--- config.mk ---
export PLATFORM = ihp-sg13g2
export DESIGN_NAME = hd44780_nybble_sender
export DESIGN_NICKNAME = d
export VERILOG_FILES = /design/src/rtl/hd44780_nybble_sender.sv
export SDC_FILE = /design/constraint.sdc
export NUM_CORES = 1
export LEC_CHECK = 0
export BUFFER_PORTS_ARGS = -buffer_cell sg13g2_buf_2
export CORE_AREA = 18 18 81 84
export CTS_BUF_LIST = sg13g2_buf_4
export DETAILED_ROUTE_END_ITERATION = 10
export DIE_AREA = 0 0 99 102
export GPL_ROUTABILITY_DRIVEN = 0
export REMOVE_ABC_BUFFERS = 1
export SLEW_MARGIN = 30
export SYNTH_ARGS = -nofsm -noshare
export SYNTH_HDL_FRONTEND = slang
export SYNTH_SLANG_ARGS = --single-unit
--- constraint.sdc ---
create_clock -name CLK_I -period 2.7 [get_ports CLK_I]
set_input_delay 0.27 -clock CLK_I [delete_from_list [all_inputs] [get_ports CLK_I]]
set_output_delay 0.27 -clock CLK_I [all_outputs]
set_load 0.02 [all_outputs]
--- src/rtl/hd44780_nybble_sender.sv ---
// HD44780 4-bit write engine: latches one nybble plus RS on a start strobe,
// then drives the LCD pins through setup, E-high and hold phases so every
// write meets tAS, PWEH and tcycE, ending with a one-cycle end strobe.

`ifndef H4NS_TICKS_TAS
`define H4NS_TICKS_TAS 3
`endif
`ifndef H4NS_TICKS_PWEH
`define H4NS_TICKS_PWEH 22
`endif
`ifndef H4NS_TICKS_TCYCE
`define H4NS_TICKS_TCYCE 48
`endif
`ifndef H4NS_COUNT_BITS
`define H4NS_COUNT_BITS 6
`endif

module hd44780_nybble_sender #(
  parameter int TICKS_TAS   = `H4NS_TICKS_TAS,
  parameter int TICKS_PWEH  = `H4NS_TICKS_PWEH,
  parameter int TICKS_TCYCE = `H4NS_TICKS_TCYCE,
  parameter int COUNT_BITS  = `H4NS_COUNT_BITS
) (
  input  logic       CLK_I,
  input  logic       RST_I,
  input  logic [3:0] DAT_I,
  input  logic       rs_i,
  input  logic       start_strobe,
  output logic       busy,
  output logic       end_strobe,
  output logic       lcd_rs,
  output logic       lcd_e,
  output logic [3:0] lcd_data
);

  typedef enum logic [2:0] {
    IDLE,
    SETUP,
    EPULSE,
    HOLD,
    DONE
  } state_t;

  // Each phase lasts (load value + 1) cycles; HOLD absorbs the remainder of tcycE.
  localparam int HOLD_TICKS = TICKS_TCYCE - TICKS_TAS - TICKS_PWEH;

  localparam logic [COUNT_BITS-1:0] LOAD_SETUP  = COUNT_BITS'(TICKS_TAS - 1);
  localparam logic [COUNT_BITS-1:0] LOAD_EPULSE = COUNT_BITS'(TICKS_PWEH - 1);
  localparam logic [COUNT_BITS-1:0] LOAD_HOLD   = COUNT_BITS'(HOLD_TICKS - 1);

  // Elaboration-time guard against timing parameters that cannot be honoured.
  if (TICKS_TAS < 1 || TICKS_PWEH < 1 ||
      TICKS_TCYCE < TICKS_TAS + TICKS_PWEH + 1 ||
      TICKS_TCYCE >= (1 << COUNT_BITS)) begin : g_bad_params
    $error("hd44780_nybble_sender: illegal timing parameters");
  end

  state_t                  state;
  state_t                  state_next;
  logic [COUNT_BITS-1:0]   count;
  logic [COUNT_BITS-1:0]   count_next;
  logic [3:0]              data_next;
  logic                    rs_next;
  logic                    busy_next;
  logic                    end_next;
  logic                    e_next;

  // Next-state, counter reload and next-output decode; outputs are derived
  // from the next state so the pins change on the same edge as the state.
  always_comb begin
    state_next = state;
    count_next = count;
    data_next  = lcd_data;
    rs_next    = lcd_rs;

    case (state)
      IDLE, DONE: begin
        if (start_strobe) begin
          state_next = SETUP;
          count_next = LOAD_SETUP;
          data_next  = DAT_I;
          rs_next    = rs_i;
        end else begin
          state_next = IDLE;
          count_next = '0;
        end
      end
      SETUP: begin
        if (count == '0) begin
          state_next = EPULSE;
          count_next = LOAD_EPULSE;
        end else begin
          count_next = count - 1'b1;
        end
      end
      EPULSE: begin
        if (count == '0) begin
          state_next = HOLD;
          count_next = LOAD_HOLD;
        end else begin
          count_next = count - 1'b1;
        end
      end
      HOLD: begin
        if (count == '0) begin
          state_next = DONE;
          count_next = '0;
        end else begin
          count_next = count - 1'b1;
        end
      end
      default: begin
        state_next = IDLE;
        count_next = '0;
      end
    endcase

    busy_next = (state_next == SETUP) || (state_next == EPULSE) || (state_next == HOLD);
    e_next    = (state_next == EPULSE);
    end_next  = (state_next == DONE);
  end

  // State, counter and pin registers; reset clears everything including a live E pulse.
  always_ff @(posedge CLK_I) begin
    if (RST_I) begin
      state      <= IDLE;
      count      <= '0;
      busy       <= 1'b0;
      end_strobe <= 1'b0;
      lcd_e      <= 1'b0;
      lcd_rs     <= 1'b0;
      lcd_data   <= 4'h0;
    end else begin
      state      <= state_next;
      count      <= count_next;
      busy       <= busy_next;
      end_strobe <= end_next;
      lcd_e      <= e_next;
      lcd_rs     <= rs_next;
      lcd_data   <= data_next;
    end
  end

endmodule

==> impl_summary.txt, run 1 <==
----------------------------------------------------
[Clocking]
  H-tree depth ... 2
  Buffer cell driving the clock tree root ... sg13g2_buf_4
  Number of gates given a new drive strength after cts ... 0
  Number of buffers created by CTS ... 5
  Hold Buf Count CTS ... 0
  Post-CTS setup buffer count ... 0
  Number of buffers on the longest clock path ... 2
  Clock-pin slew on the worst setup and hold paths ... ~0.030 ns
  Clock tree from TritonCTS ... built
  Clock insertion delay at the later pin of the skew report ... 0.18 ns
  Clock tree sinks ... 16

[Timing]
  Final hold violation count ... 0
  Min Clock Period, post-route ... between 1 and 1.5 ns
  Worst hold slack ... ~0.25 ns
  Worst-case clock skew ... 0.00144 ns
  RSZ-0062 raised after global routing ... no
  Fmax ... about 990 MHz
  Share of the clock period used by the worst path after layout ... ~37%
  Setup violations, final ... 0
  Actual transition at the worst max-transition pin ... between 0.2 and 0.3 ns
  Setup TNS Final ... 0 ns
  Max-fanout violation count ... 0
  Final number of max-transition violations ... 0
  Worst rel slew slack ... a little under 90%

[Power and ir drop]
  Overall power after layout ... 823 uW
  Power per cell area ... approximately 480 nW/um2
  Total leakage power ... about 0.14 uW
  Peak supply drop ... 2780 uV

[Floorplanning]
  Effective utilization at floorplan ... 35.4%
  I/O pin count ... 16
  Width of the die ... between 90 and 100 um
  Number of well taps ... 0
  Area of the die ... a little over 10000 um2
  DIE HEIGHT ... ~100 um
  Placeable Area ... ~4000 um2
  Std cell rows ... 17

[Routing]
  Metal2 routed wirelength after detailed routing ... 1.29 mm
  Total Routed Length ... 2.17 mm
  Metal4 Wirelength ... 21 um
  Initial DRT Pass Iterations ... 4
  Average detailed-routed wire length per instance ... about 18 um
  DRC violation total after the first TritonRoute iteration ... 45
  Routed via count ... approximately 620
  Total Metal3 wirelength after detailed routing ... between 800 and 900 um
  Per-cell via count in the routed design ... 5.20
  Antenna Nets Post-Route ... 0
  Residual DRC ... 0

[Synth]
  Yosys synthesis warning count ... 1
  Dominant combinational cell family by area after synthesis ... simple AND/OR/NAND/NOR gates
  Area share of and/or/nand/nor cells after synthesis ... between 20% and 30%
  Area of the mapped netlist ... roughly 1400 um2
  Sequential element share of the synthesized area ... a little under three fifths
  Mean post-synth cell area ... between 15 and 20 um2
  Register bit total from synthesis ... 16
  Number of unique standard cell types used by synthesis ... 25
  Proportion of synthesized area in mux cells ... under 10%
  Compound-Gate Fraction of Synth Area ... between 10% and 20%
  Instance count of the mapped netlist ... 84
  Parity-gate share of the synthesized area counting xor and xnor cells ... 2.05%

[Critical path]
  Launching element type of the critical path ... register
  Endpoint required time on the critical path ... 2.77 ns
  Arrival time worst endpoint ... 1.07 ns
  Type of the worst setup path ... register to register
  Element type at the critical path end ... register
  Largest fanout on the critical path ... 8

[GRT]
  Total global routing overflow ... 0
  Via count of the first global-routing pass ... about 650
  Overall global routing resource usage ... under 10%
  Antenna violations before repair ... 0
  Global-route wire length before repair ... 3.69 mm
  Largest net degree at the start of global routing ... 9

[Placement]
  HPWL Detailed ... around 1.7 mm
  Number of I/O port buffers ... 15

[Cells and area]
  Sequential cell area in the final layout ... about 780 um2
  ANT cells ... 0
  Filler cells ... ~270
  Final net count ... 130
  Commonest cells after routing, fill and taps aside ... 16 x sg13g2_dfrbpq_1, 16 x sg13g2_tiehi, 15 x sg13g2_buf_2
  Multi-input gate area in the final layout ... roughly 590 um2
  Proportion of layout cells with a drive suffix above 1 ... 20.0%
  Layout overhead on the synthesized area ... 21.7%

[Hold path]
  Class of the tightest hold or removal check ... input pin to register

[Job]
  Max-cap violations ... 0

[Outcome]
  Run status ... finished, final reports clean

----------------------------------------------------
critical path, stage by stage, from the launching register on:
cell	delay, ns
sg13g2_dfrbpq_1	0.22
sg13g2_nor4_2	0.30
sg13g2_nand4_1	0.21
sg13g2_o21ai_1	0.07
sg13g2_and2_1	0.10
cell type report:
cell class | instances | area share (%)
Multi-Input combinational cell | 63 | 33.9
Timing Repair Buffer | 18 | 9.14
Tie cell | 16 | 6.72
Inverter | 2 | 0.630
Sequential cell | 16 | 45.4
Clock buffer | 5 | 4.20
routing by layer:
layer	track usage, %	vias to the layer above	part of all wire (%)
Metal1	-	353	-
Metal2	9.40	265	60
Metal3	5.05	6	39
Metal4	0	0	0.97
Metal5	0	-	0
stage by stage:
stage                     area (um2)  util (%)  instances  setup slack (ns)
final                           1730      43.1        120              1.69
after global routing            1730      43.1        120              1.59
after CTS                       1730      43.1        120              1.69
after detailed placement        1650      41.3        115              1.70
after global placement          1650      41.3        115              1.72
after floorplan                 1500         -         97              1.78
cell usage after synthesis:
cell type / count / area [um2]
sg13g2_nand2_1: 13 / 94.3
sg13g2_a21oi_1: 11 / 99.8
sg13g2_nor3_1: 4 / 36.3
sg13g2_dfrbpq_1: 16 / 784
sg13g2_xnor2_1: 1 / 14.5
sg13g2_or3_2: 1 / 14.5
sg13g2_xor2_1: 1 / 14.5
sg13g2_and2_2: 1 / 10.9
sg13g2_nor4_1: 1 / 10.9
sg13g2_nand4_1: 1 / 10.9
sg13g2_nor4_2: 1 / 21.8
sg13g2_a221oi_1: 1 / 14.5
sg13g2_nand2b_1: 3 / 27.2
sg13g2_tiehi: 1 / 7.26
sg13g2_nor2b_1: 2 / 18.1
sg13g2_inv_1: 2 / 10.9
sg13g2_and2_1: 5 / 45.4
sg13g2_nor2_1: 9 / 65.3
sg13g2_a21o_1: 1 / 12.7
sg13g2_nand3_1: 1 / 9.07
sg13g2_mux2_2: 1 / 20.0
sg13g2_or2_1: 1 / 9.07
sg13g2_buf_1: 1 / 7.26
sg13g2_o21ai_1: 4 / 36.3
sg13g2_buf_8: 1 / 23.6
logic make-up after synthesis:
logic type,Yosys count
xor+xnor,2
buf+inv,4
compound gates,17
other cells,1
mux,1
flops,16
simple gates,43
state kept, by name, summed over array words and instances (netlist names):
signal,count
count,6
lcd_data,4
state,2
busy,1
end_strobe,1
lcd_e,1
lcd_rs,1
where the power goes:
part	switching, uW	internal [uW]
logic	141	120
clock network	51.5	67.7
registers	33.0	410
total	226	597
final timing paths:
path | cells past startpoint | slack [ns] | from | endpoint
worst min-delay path | 2 | 0.25 | RST_I | count[1]$_SDFF_PP0_
worst min register to register | 2 | 0.29 | count[5]$_SDFF_PP0_ | count[5]$_SDFF_PP0_
worst max-delay path | 4 | 1.69 | count[0]$_SDFF_PP0_ | lcd_e$_SDFF_PP0_
worst max register to register | 4 | 1.69 | count[0]$_SDFF_PP0_ | lcd_e$_SDFF_PP0_
(Power assumes the default switching activity.)
==> run 2, diff against run 1 <==
--- a/config.mk
+++ b/config.mk
@@ -5,6 +5,7 @@
 export SDC_FILE = /design/constraint.sdc
 export NUM_CORES = 1
 export LEC_CHECK = 0
+export ABC_AREA = 1
 export BUFFER_PORTS_ARGS = -buffer_cell sg13g2_buf_2
 export CORE_AREA = 18 18 81 84
 export CTS_BUF_LIST = sg13g2_buf_4
==> constraint.sdc (replaced) <==
create_clock -name CLK_I -period 0.8 [get_ports CLK_I]
set_input_delay 0.08 -clock CLK_I [delete_from_list [all_inputs] [get_ports CLK_I]]
set_output_delay 0.08 -clock CLK_I [all_outputs]
set_load 0.02 [all_outputs]
==> run 2 against run 1 <==
Against the previous run: the flow now finishes with violations (setup timing); clock power increased to 3.4 times the previous value; non-clock buffer count increased by 20; worst setup slack got worse by 1.8 ns; core utilization increased by 3.9 points; cell count increased by 18%; die area is the same.
==> impl_summary.txt, run 2 <==
----------------------------------------------------
[Critical path]
  Largest fanout on the critical path ... 3 (-5)
  Crit path cell chain ... nor2_2, nand3_1, nor2b_2, nand2_2, nand2_2, nand3_1, nand2_2, nand2_1
  Critical-path cell with the highest stage delay ... sg13g2_dfrbpq_1
  Type of the worst setup path ... register to register
  Arrival time worst endpoint ... 1.00 ns (-0.07 ns)
  Element type at the critical path end ... register
  Launching element type of the critical path ... register
  Worst path max stage delay ... 0.18 ns (-0.12 ns)
  Dominant cell type by count on the critical path ... sg13g2_nand2_2
  Endpoint required time on the critical path ... 0.87 ns (-1.90 ns)

[Routing]
  Total Routed Length ... 2.24 mm (+3.4%)
  Initial DRT Pass Iterations ... 4 (unchanged)
  Total Metal3 wirelength after detailed routing ... 673 um (-21%)
  Per-cell via count in the routed design ... 4.28 (-18%)
  Metal4 Wirelength ... 0 um (-100%)
  Antenna Nets Post-Route ... 0 (unchanged)
  Average detailed-routed wire length per instance ... 15.9 um (-12%)
  Routed via count ... 604 (-3.2%)
  DRC violation total after the first TritonRoute iteration ... 20 (-56%)
  Residual DRC ... 0 (unchanged)
  Highest routed metal layer ... Metal3
  Metal2 routed wirelength after detailed routing ... 1.57 mm (+22%)

[Floorplanning]
  I/O pin count ... 16 (unchanged)
  Number of well taps ... 0 (unchanged)
  Effective utilization at floorplan ... 33.7% (-1.7 points)
  Width of the die ... 99 um (unchanged)
  Std cell rows ... 17 (unchanged)
  Placeable Area ... 4010 um2 (unchanged)
  DIE HEIGHT ... 102 um (unchanged)
  Area of the die ... 10100 um2 (unchanged)

[Synth]
  Register bit total from synthesis ... 16 (unchanged)
  Mean post-synth cell area ... 16.1 um2 (-4.9%)
  Compound-Gate Fraction of Synth Area ... 8.74% (-2.8 points)
  Yosys synthesis warning count ... 1 (unchanged)
  Most numerous cell in the Yosys netlist ... sg13g2_dfrbpq_1
  Proportion of synthesized area in mux cells ... 0% (-1.4 points)
  Number of unique standard cell types used by synthesis ... 19 (-24%)
  Share of the synthesized area in the top cell type ... 58.1% (+2.8 points)
  Synth Flop Type ... sg13g2_dfrbpq_1
  Top cells by instance count after synthesis ... 16 x sg13g2_dfrbpq_1, 15 x sg13g2_inv_1, 10 x sg13g2_nand2_1
  Instance count of the mapped netlist ... 84 (unchanged)
  Area of the mapped netlist ... 1350 um2 (-4.9%)
  Parity-gate share of the synthesized area counting xor and xnor cells ... 3.23% (+1.2 points)
  Sequential element share of the synthesized area ... 58.1% (+2.8 points)
  Area share of and/or/nand/nor cells after synthesis ... 21.8% (-4.6 points)
  Synth top area cells ... sg13g2_dfrbpq_1 58%, sg13g2_inv_1 6.0%, sg13g2_nand2_1 5.4%, sg13g2_a21oi_1 4.7%, sg13g2_nor2_1 4.3%
  Dominant combinational cell family by area after synthesis ... simple AND/OR/NAND/NOR gates
  Post-synth top area cell ... sg13g2_dfrbpq_1

[Timing]
  Max-fanout violation count ... 0 (unchanged)
  Final setup slack of the worst path ... -0.129 ns (-1.82 ns)
  Setup TNS Final ... -0.741 ns (-0.741 ns)
  Actual transition at the worst max-transition pin ... 0.129 ns (-0.165 ns)
  Fmax ... 1080 MHz (+8.3%)
  Min Clock Period, post-route ... 0.929 ns (-0.0770 ns)
  Worst hold slack ... 0.0456 ns (-0.207 ns)
  Worst rel slew slack ... 94.9% (+6.6 points)
  Worst-case clock skew ... 0.00318 ns (+0.00174 ns)
  Final hold violation count ... 0 (unchanged)
  RSZ-0062 raised after global routing ... yes
  Share of the clock period used by the worst path after layout ... 116% (+79 points)
  Setup violations, final ... 10 (+10)
  Final number of max-transition violations ... 0 (unchanged)

[Placement]
  HPWL Detailed ... 1.77 mm (+1.2%)
  Dpl cells ... 131 (+14%)
  Number of I/O port buffers ... 15 (unchanged)

[Power and ir drop]
  Total leakage power ... 0.138 uW (-4.3%)
  Internal power of the cells ... 2240 uW (+270%)
  Psw ... 940 uW (+320%)
  Proportion of power drawn by flip-flops and latches ... 47.6% (-6.2 points)
  Peak supply drop ... 23300 uV (+740%)
  Clock share of power ... 12.7% (-1.8 points)
  Net switching share of the total power ... 29.6% (+2.2 points)
  Comb power frac ... 39.7% (+8.0 points)
  Power per cell area ... 1690 nW/um2 (+250%)

[Cells and area]
  Number of flip-flops in the largest register ... 6 (unchanged)
  Most common cell after layout, fill and taps aside ... sg13g2_buf_1
  Post-layout utilization of the core ... 47.0% (+3.9 points)
  Layout overhead on the synthesized area ... 39.5%
  ANT cells ... 0 (unchanged)
  Final net count ... 151 (+16%)
  Commonest cells after routing, fill and taps aside ... 20 x sg13g2_buf_1, 17 x sg13g2_buf_2, 16 x sg13g2_tiehi
  Non-filler instance count after layout ... 141 (+18%)
  Register ranked first by flip-flop count ... count
  Largest registers ... count: 6 flops, lcd_data: 4 flops, state: 2 flops
  Proportion of layout cells with a drive suffix above 1 ... 31.2% (+11 points)

[Clocking]
  Clock tree from TritonCTS ... built
  Clock-pin slew on the worst setup and hold paths ... 0.03 ns (about the same)
  Number of buffers on the longest clock path ... 2 (unchanged)
  Number of buffers created by CTS ... 5 (unchanged)
  Clock tree sinks ... 16 (unchanged)
  Buffer cell driving the clock tree root ... sg13g2_buf_4
  Hold Buf Count CTS ... 0 (unchanged)
  Clock insertion delay at the later pin of the skew report ... 0.18 ns (about the same)
  H-tree depth ... 2 (unchanged)

[GRT]
  Largest net degree at the start of global routing ... 9 (unchanged)
  Overall global routing resource usage ... 3.58% (+0.073 points)
  Via count of the first global-routing pass ... 662 (+2.0%)
  Global-route wire length before repair ... 3.83 mm (+3.7%)
  Antenna violations before repair ... 0 (unchanged)
  Total global routing overflow ... 0 (unchanged)

[Hold path]
  Class of the tightest hold or removal check ... input pin to register

[Job]
  Max-cap violations ... 0 (unchanged)

[Outcome]
  Failing checks ... setup timing
  Run status ... complete, but fails checks

----------------------------------------------------
==> run 2: cell types whose count changed after synthesis, sizes merged, moves of 2 or more <==
cell and delta:
nand3 +3, nand2b -2, o21ai +2, and2 -6, inv +15, a21oi -4
==> run 2: final cells by class <==
type | instances | area, um2
repair buffers | 38 | 314
multi-input cells | 49 | 495
fillers | 259 | 2130
inverters | 17 | 98.0
tie cells | 16 | 116
clock buffers | 5 | 72.6
flip-flops and latches | 16 | 787
==> run 2: cell families after synthesis <==
kind of cell           after synthesis
AND/OR/NAND/NOR                     33
buffers and inverters               18
flip-flops                          16
AO/OA/AOI/OAI                       13
XOR/XNOR                             3
other                                1
==> run 2: power groups by stage <==
stage                     logic [uW]  clock network [uW]  registers, uW
final                           1260                 403           1510
after floorplan                  601                   0           1580
after CTS                       1220                 417           1510
after global routing            1430                 452           1540
after global placement          1080                   0           1510
after detailed placement        1100                   0           1520
==> run 2: final timing paths <==
kind                       startpoint                       end  slack (ns)  cells past startpoint
max               count[0]$_SDFF_PP0_           busy$_SDFF_PP0_       -0.13                      8
min                             RST_I     end_strobe$_SDFF_PP0_        0.05                      2
max reg2reg       count[0]$_SDFF_PP0_           busy$_SDFF_PP0_       -0.13                      8
min reg2reg  lcd_data[0]$_SDFFE_PP0P_  lcd_data[0]$_SDFFE_PP0P_        0.29                      2
==> run 2: repair_timing <==
item / in CTS / in global routing
gates resized for setup: 6 / 8
endpoints found under the setup margin: 10 / 16
cloned: 0 / 0
pin swaps: 4 / 5
setup buffers: 5 / 1
==> run 2: layer usage <==
layer | up-vias | global-route usage, %
Metal5 | - | 0
Metal4 | 0 | 0
Metal3 | 0 | 4.87
Metal2 | 234 | 9.97
Metal1 | 370 | -
==> run 2: critical path: cells and delay by family (launching register included) <==
family           cells  cell delay [ns]
AND/OR/NAND/NOR      8             0.63
flip-flops           1             0.18
==> run 2: through the flow <==
step | total power (uW) | area [um2] | worst slack [ns]
6_report | 3180 | 1880 | -0.129
3_5_place_dp | 2610 | 1730 | -0.125
4_1_cts | 3150 | 1850 | -0.129
5_1_grt | 3420 | 1880 | -0.250
2_1_floorplan | 2180 | 1450 | -0.103
3_3_place_gp | 2590 | 1730 | -0.0942
==> run 3, diff against run 2 <==
--- a/config.mk
+++ b/config.mk
@@ -5,7 +5,6 @@
 export SDC_FILE = /design/constraint.sdc
 export NUM_CORES = 1
 export LEC_CHECK = 0
-export ABC_AREA = 1
 export BUFFER_PORTS_ARGS = -buffer_cell sg13g2_buf_2
 export CORE_AREA = 18 18 81 84
 export CTS_BUF_LIST = sg13g2_buf_4
==> run 3 against run 2 <==
Against the previous run: the run still ends with setup timing unresolved; critical path type unchanged; cell count is 5.0% lower; register-to-register slack better by 0.03 ns; clock-buffer cell count stayed put; sequential share of layout area is 0.38 points lower; critical path depth is 2 lower; design area is 1.2% higher; clock skew is 0.0013 ns lower; wire length is 15% higher.
==> impl_summary.txt, run 3 (same netlist as run 1, synthesis figures left out) <==
----------------------------------------------------
[Outcome]
  Run status ... complete, but fails checks
  Failing checks ... setup timing

[Hold path]
  Class of the tightest hold or removal check ... input pin to register
  Number of cells on the worst hold path ... 2 (unchanged)

[Placement]
  HPWL Detailed ... 1.88 mm (+6.3%)
  Instance area at placement ... 1750 um2 (+1.1%)
  Worst setup timing slack at the placement stage ... -0.0797 ns (+0.0454 ns)
  Number of I/O port buffers ... 15 (unchanged)

[Timing]
  Fmax ... 1110 MHz (+3.5%)
  Setup violations, final ... 10 (unchanged)
  Final number of max-transition violations ... 0 (unchanged)
  Worst-case clock skew ... 0.00184 ns (-0.00134 ns)
  Max-fanout violation count ... 0 (unchanged)
  RSZ-0062 raised after global routing ... yes
  Worst hold slack ... 0.0600 ns (+0.0144 ns)
  Final hold violation count ... 0 (unchanged)
  Worst rel slew slack ... 91.6% (-3.2 points)
  Actual transition at the worst max-transition pin ... 0.210 ns (+0.0808 ns)
  Share of the clock period used by the worst path after layout ... 112% (-3.9 points)
  Min Clock Period, post-route ... 0.898 ns (-0.0313 ns)
  Final setup slack of the worst path ... -0.0982 ns (+0.0313 ns)

[Clocking]
  Number of buffers on the longest clock path ... 2 (unchanged)
  Number of buffers created by CTS ... 5 (unchanged)
  Buffer cell driving the clock tree root ... sg13g2_buf_4
  Clock insertion delay at the later pin of the skew report ... 0.18 ns (about the same)
  H-tree depth ... 2 (unchanged)
  Clock tree from TritonCTS ... built
  Clock tree sinks ... 16 (unchanged)
  Clock-pin slew on the worst setup and hold paths ... 0.04 ns (about the same)

[Cells and area]
  Final non-filler cell area ... 1910 um2 (+1.2%)
  Number of flip-flops in the largest register ... 6 (unchanged)
  Most common cell after layout, fill and taps aside ... sg13g2_buf_2
  Multi-input gate area in the final layout ... 637 um2 (+29%)
  Final net count ... 144 (-4.6%)
  Filler cells ... 250 (-3.5%)
  Register ranked first by flip-flop count ... count
  Layout overhead on the synthesized area ... 34.3%
  Largest registers ... count: 6 flops, lcd_data: 4 flops, state: 2 flops
  ANT cells ... 0 (unchanged)
  Proportion of layout cells with a drive suffix above 1 ... 29.9% (-1.4 points)
  Commonest cells after routing, fill and taps aside ... 17 x sg13g2_buf_2, 16 x sg13g2_tiehi, 14 x sg13g2_buf_1
  Sequential cell area in the final layout ... 789 um2 (+0.23%)

[Power and ir drop]
  Power per cell area ... 1670 nW/um2 (-0.99%)
  Total leakage power ... 0.139 uW (+0.43%)
  Overall power after layout ... 3180 uW (+0.16%)
  Peak supply drop ... 6050 uV (-74%)

[Critical path]
  Element type at the critical path end ... register
  CP endpoint ... count[4]$_SDFF_PP0_
  Worst Setup SP ... count[0]$_SDFF_PP0_
  Endpoint required time on the critical path ... 0.86 ns (about the same)
  R2R Setup Slk ... -0.1 ns (+0.03 ns)
  Worst-case reg-to-reg path depth ... 6 (-2)
  Launching element type of the critical path ... register
  Largest fanout on the critical path ... 7 (+4)
  Reg-to-reg critical path startpoint ... count[0]$_SDFF_PP0_
  R2r endpoint ... count[4]$_SDFF_PP0_
  Arrival time worst endpoint ... 0.96 ns (-0.04 ns)
  Type of the worst setup path ... register to register

[GRT]
  Largest net degree at the start of global routing ... 9 (unchanged)
  Overall global routing resource usage ... 3.78% (+0.20 points)
  Total global routing overflow ... 0 (unchanged)
  Global-route wire length before repair ... 4.13 mm (+7.9%)
  Via count of the first global-routing pass ... 719 (+8.6%)
  Antenna violations before repair ... 0 (unchanged)

[Job]
  Max-cap violations ... 0 (unchanged)

[Floorplanning]
  Width of the die ... 99 um (unchanged)
  Number of well taps ... 0 (unchanged)
  Effective utilization at floorplan ... 35.4% (+1.7 points)
  I/O pin count ... 16 (unchanged)
  DIE HEIGHT ... 102 um (unchanged)
  Area of the die ... 10100 um2 (unchanged)
  Placeable Area ... 4010 um2 (unchanged)
  Std cell rows ... 17 (unchanged)

[Routing]
  Initial DRT Pass Iterations ... 4 (unchanged)
  DRC violation total after the first TritonRoute iteration ... 58 (+190%)
  Antenna Nets Post-Route ... 0 (unchanged)
  Average detailed-routed wire length per instance ... 19.2 um (+21%)
  Total Routed Length ... 2.58 mm (+15%)
  Residual DRC ... 0 (unchanged)
  Routed via count ... 691 (+14%)
  Per-cell via count in the routed design ... 5.16 (+20%)

----------------------------------------------------
[run 3: cell types whose count changed in the layout (fill, tap and decap cells not counted), moves of 4 or more]
cell            previous run  this run
sg13g2_nand2_1             4        12
sg13g2_and2_1              0         4
sg13g2_inv_1              14         2
sg13g2_nand2_2             8         1
sg13g2_buf_1              20        14
[run 3: repair_timing]
| action | in CTS | in global routing |
|---|---|---|
| hold buffers | 0 | 0 |
| setup endpoints to repair | 10 | 11 |
| resized for setup | 5 | 10 |
| setup buffers | 1 | 1 |
| pin swaps | 5 | 3 |
[run 3: worst min path at each step]
stage                               end  slack [ns]      from
2_1_floorplan  lcd_data[0]$_SDFFE_PP0P_        0.13     RST_I
6_report          end_strobe$_SDFF_PP0_        0.06     RST_I
3_5_place_dp      end_strobe$_SDFF_PP0_        0.25     RST_I
5_1_grt        lcd_data[2]$_SDFFE_PP0P_        0.06  DAT_I[2]
3_3_place_gp   lcd_data[2]$_SDFFE_PP0P_        0.25  DAT_I[2]
4_1_cts             count[1]$_SDFF_PP0_        0.06     RST_I
[run 3: final cells by class]
cell class,instances,share of cell area [%]
sequential,16,41.4
multi-input combinational,63,33.4
timing repair buffer,32,14.7
tie,16,6.10
clock buffer,5,3.81
inverter,2,0.571
[run 3: worst max-delay path, stage by stage (launching register included)]
cell and delay, ns:
sg13g2_dfrbpq_2 0.19, sg13g2_nor4_2 0.13, sg13g2_buf_2 0.14, sg13g2_buf_1 0.08, sg13g2_o21ai_1 0.05, sg13g2_mux2_2 0.14
sg13g2_nor2_2 0.05
[run 3: metrics by stage]
stage / setup TNS, ns / instances / util [%]
after floorplan: -0.490 / 97 / -
after global placement: -0.224 / 127 / 43.5
after detailed placement: -0.342 / 127 / 43.5
after CTS: -0.364 / 133 / 46.2
after global routing: -1.31 / 134 / 47.5
final: -0.572 / 134 / 47.5
[run 3: power breakdown]
group	internal, uW	switching, uW	total, uW
Combinational	613	682	1300
Sequential	1390	85.9	1480
Clock	229	181	410
Total	2230	949	3180
[run 3: metal layers]
layer	routed length [um]	part of all wire (%)	global-route usage, %
Metal5	0	0	0
Metal3	916	36	5.24
Metal2	1620	63	10.4
Metal4	39	1.5	0
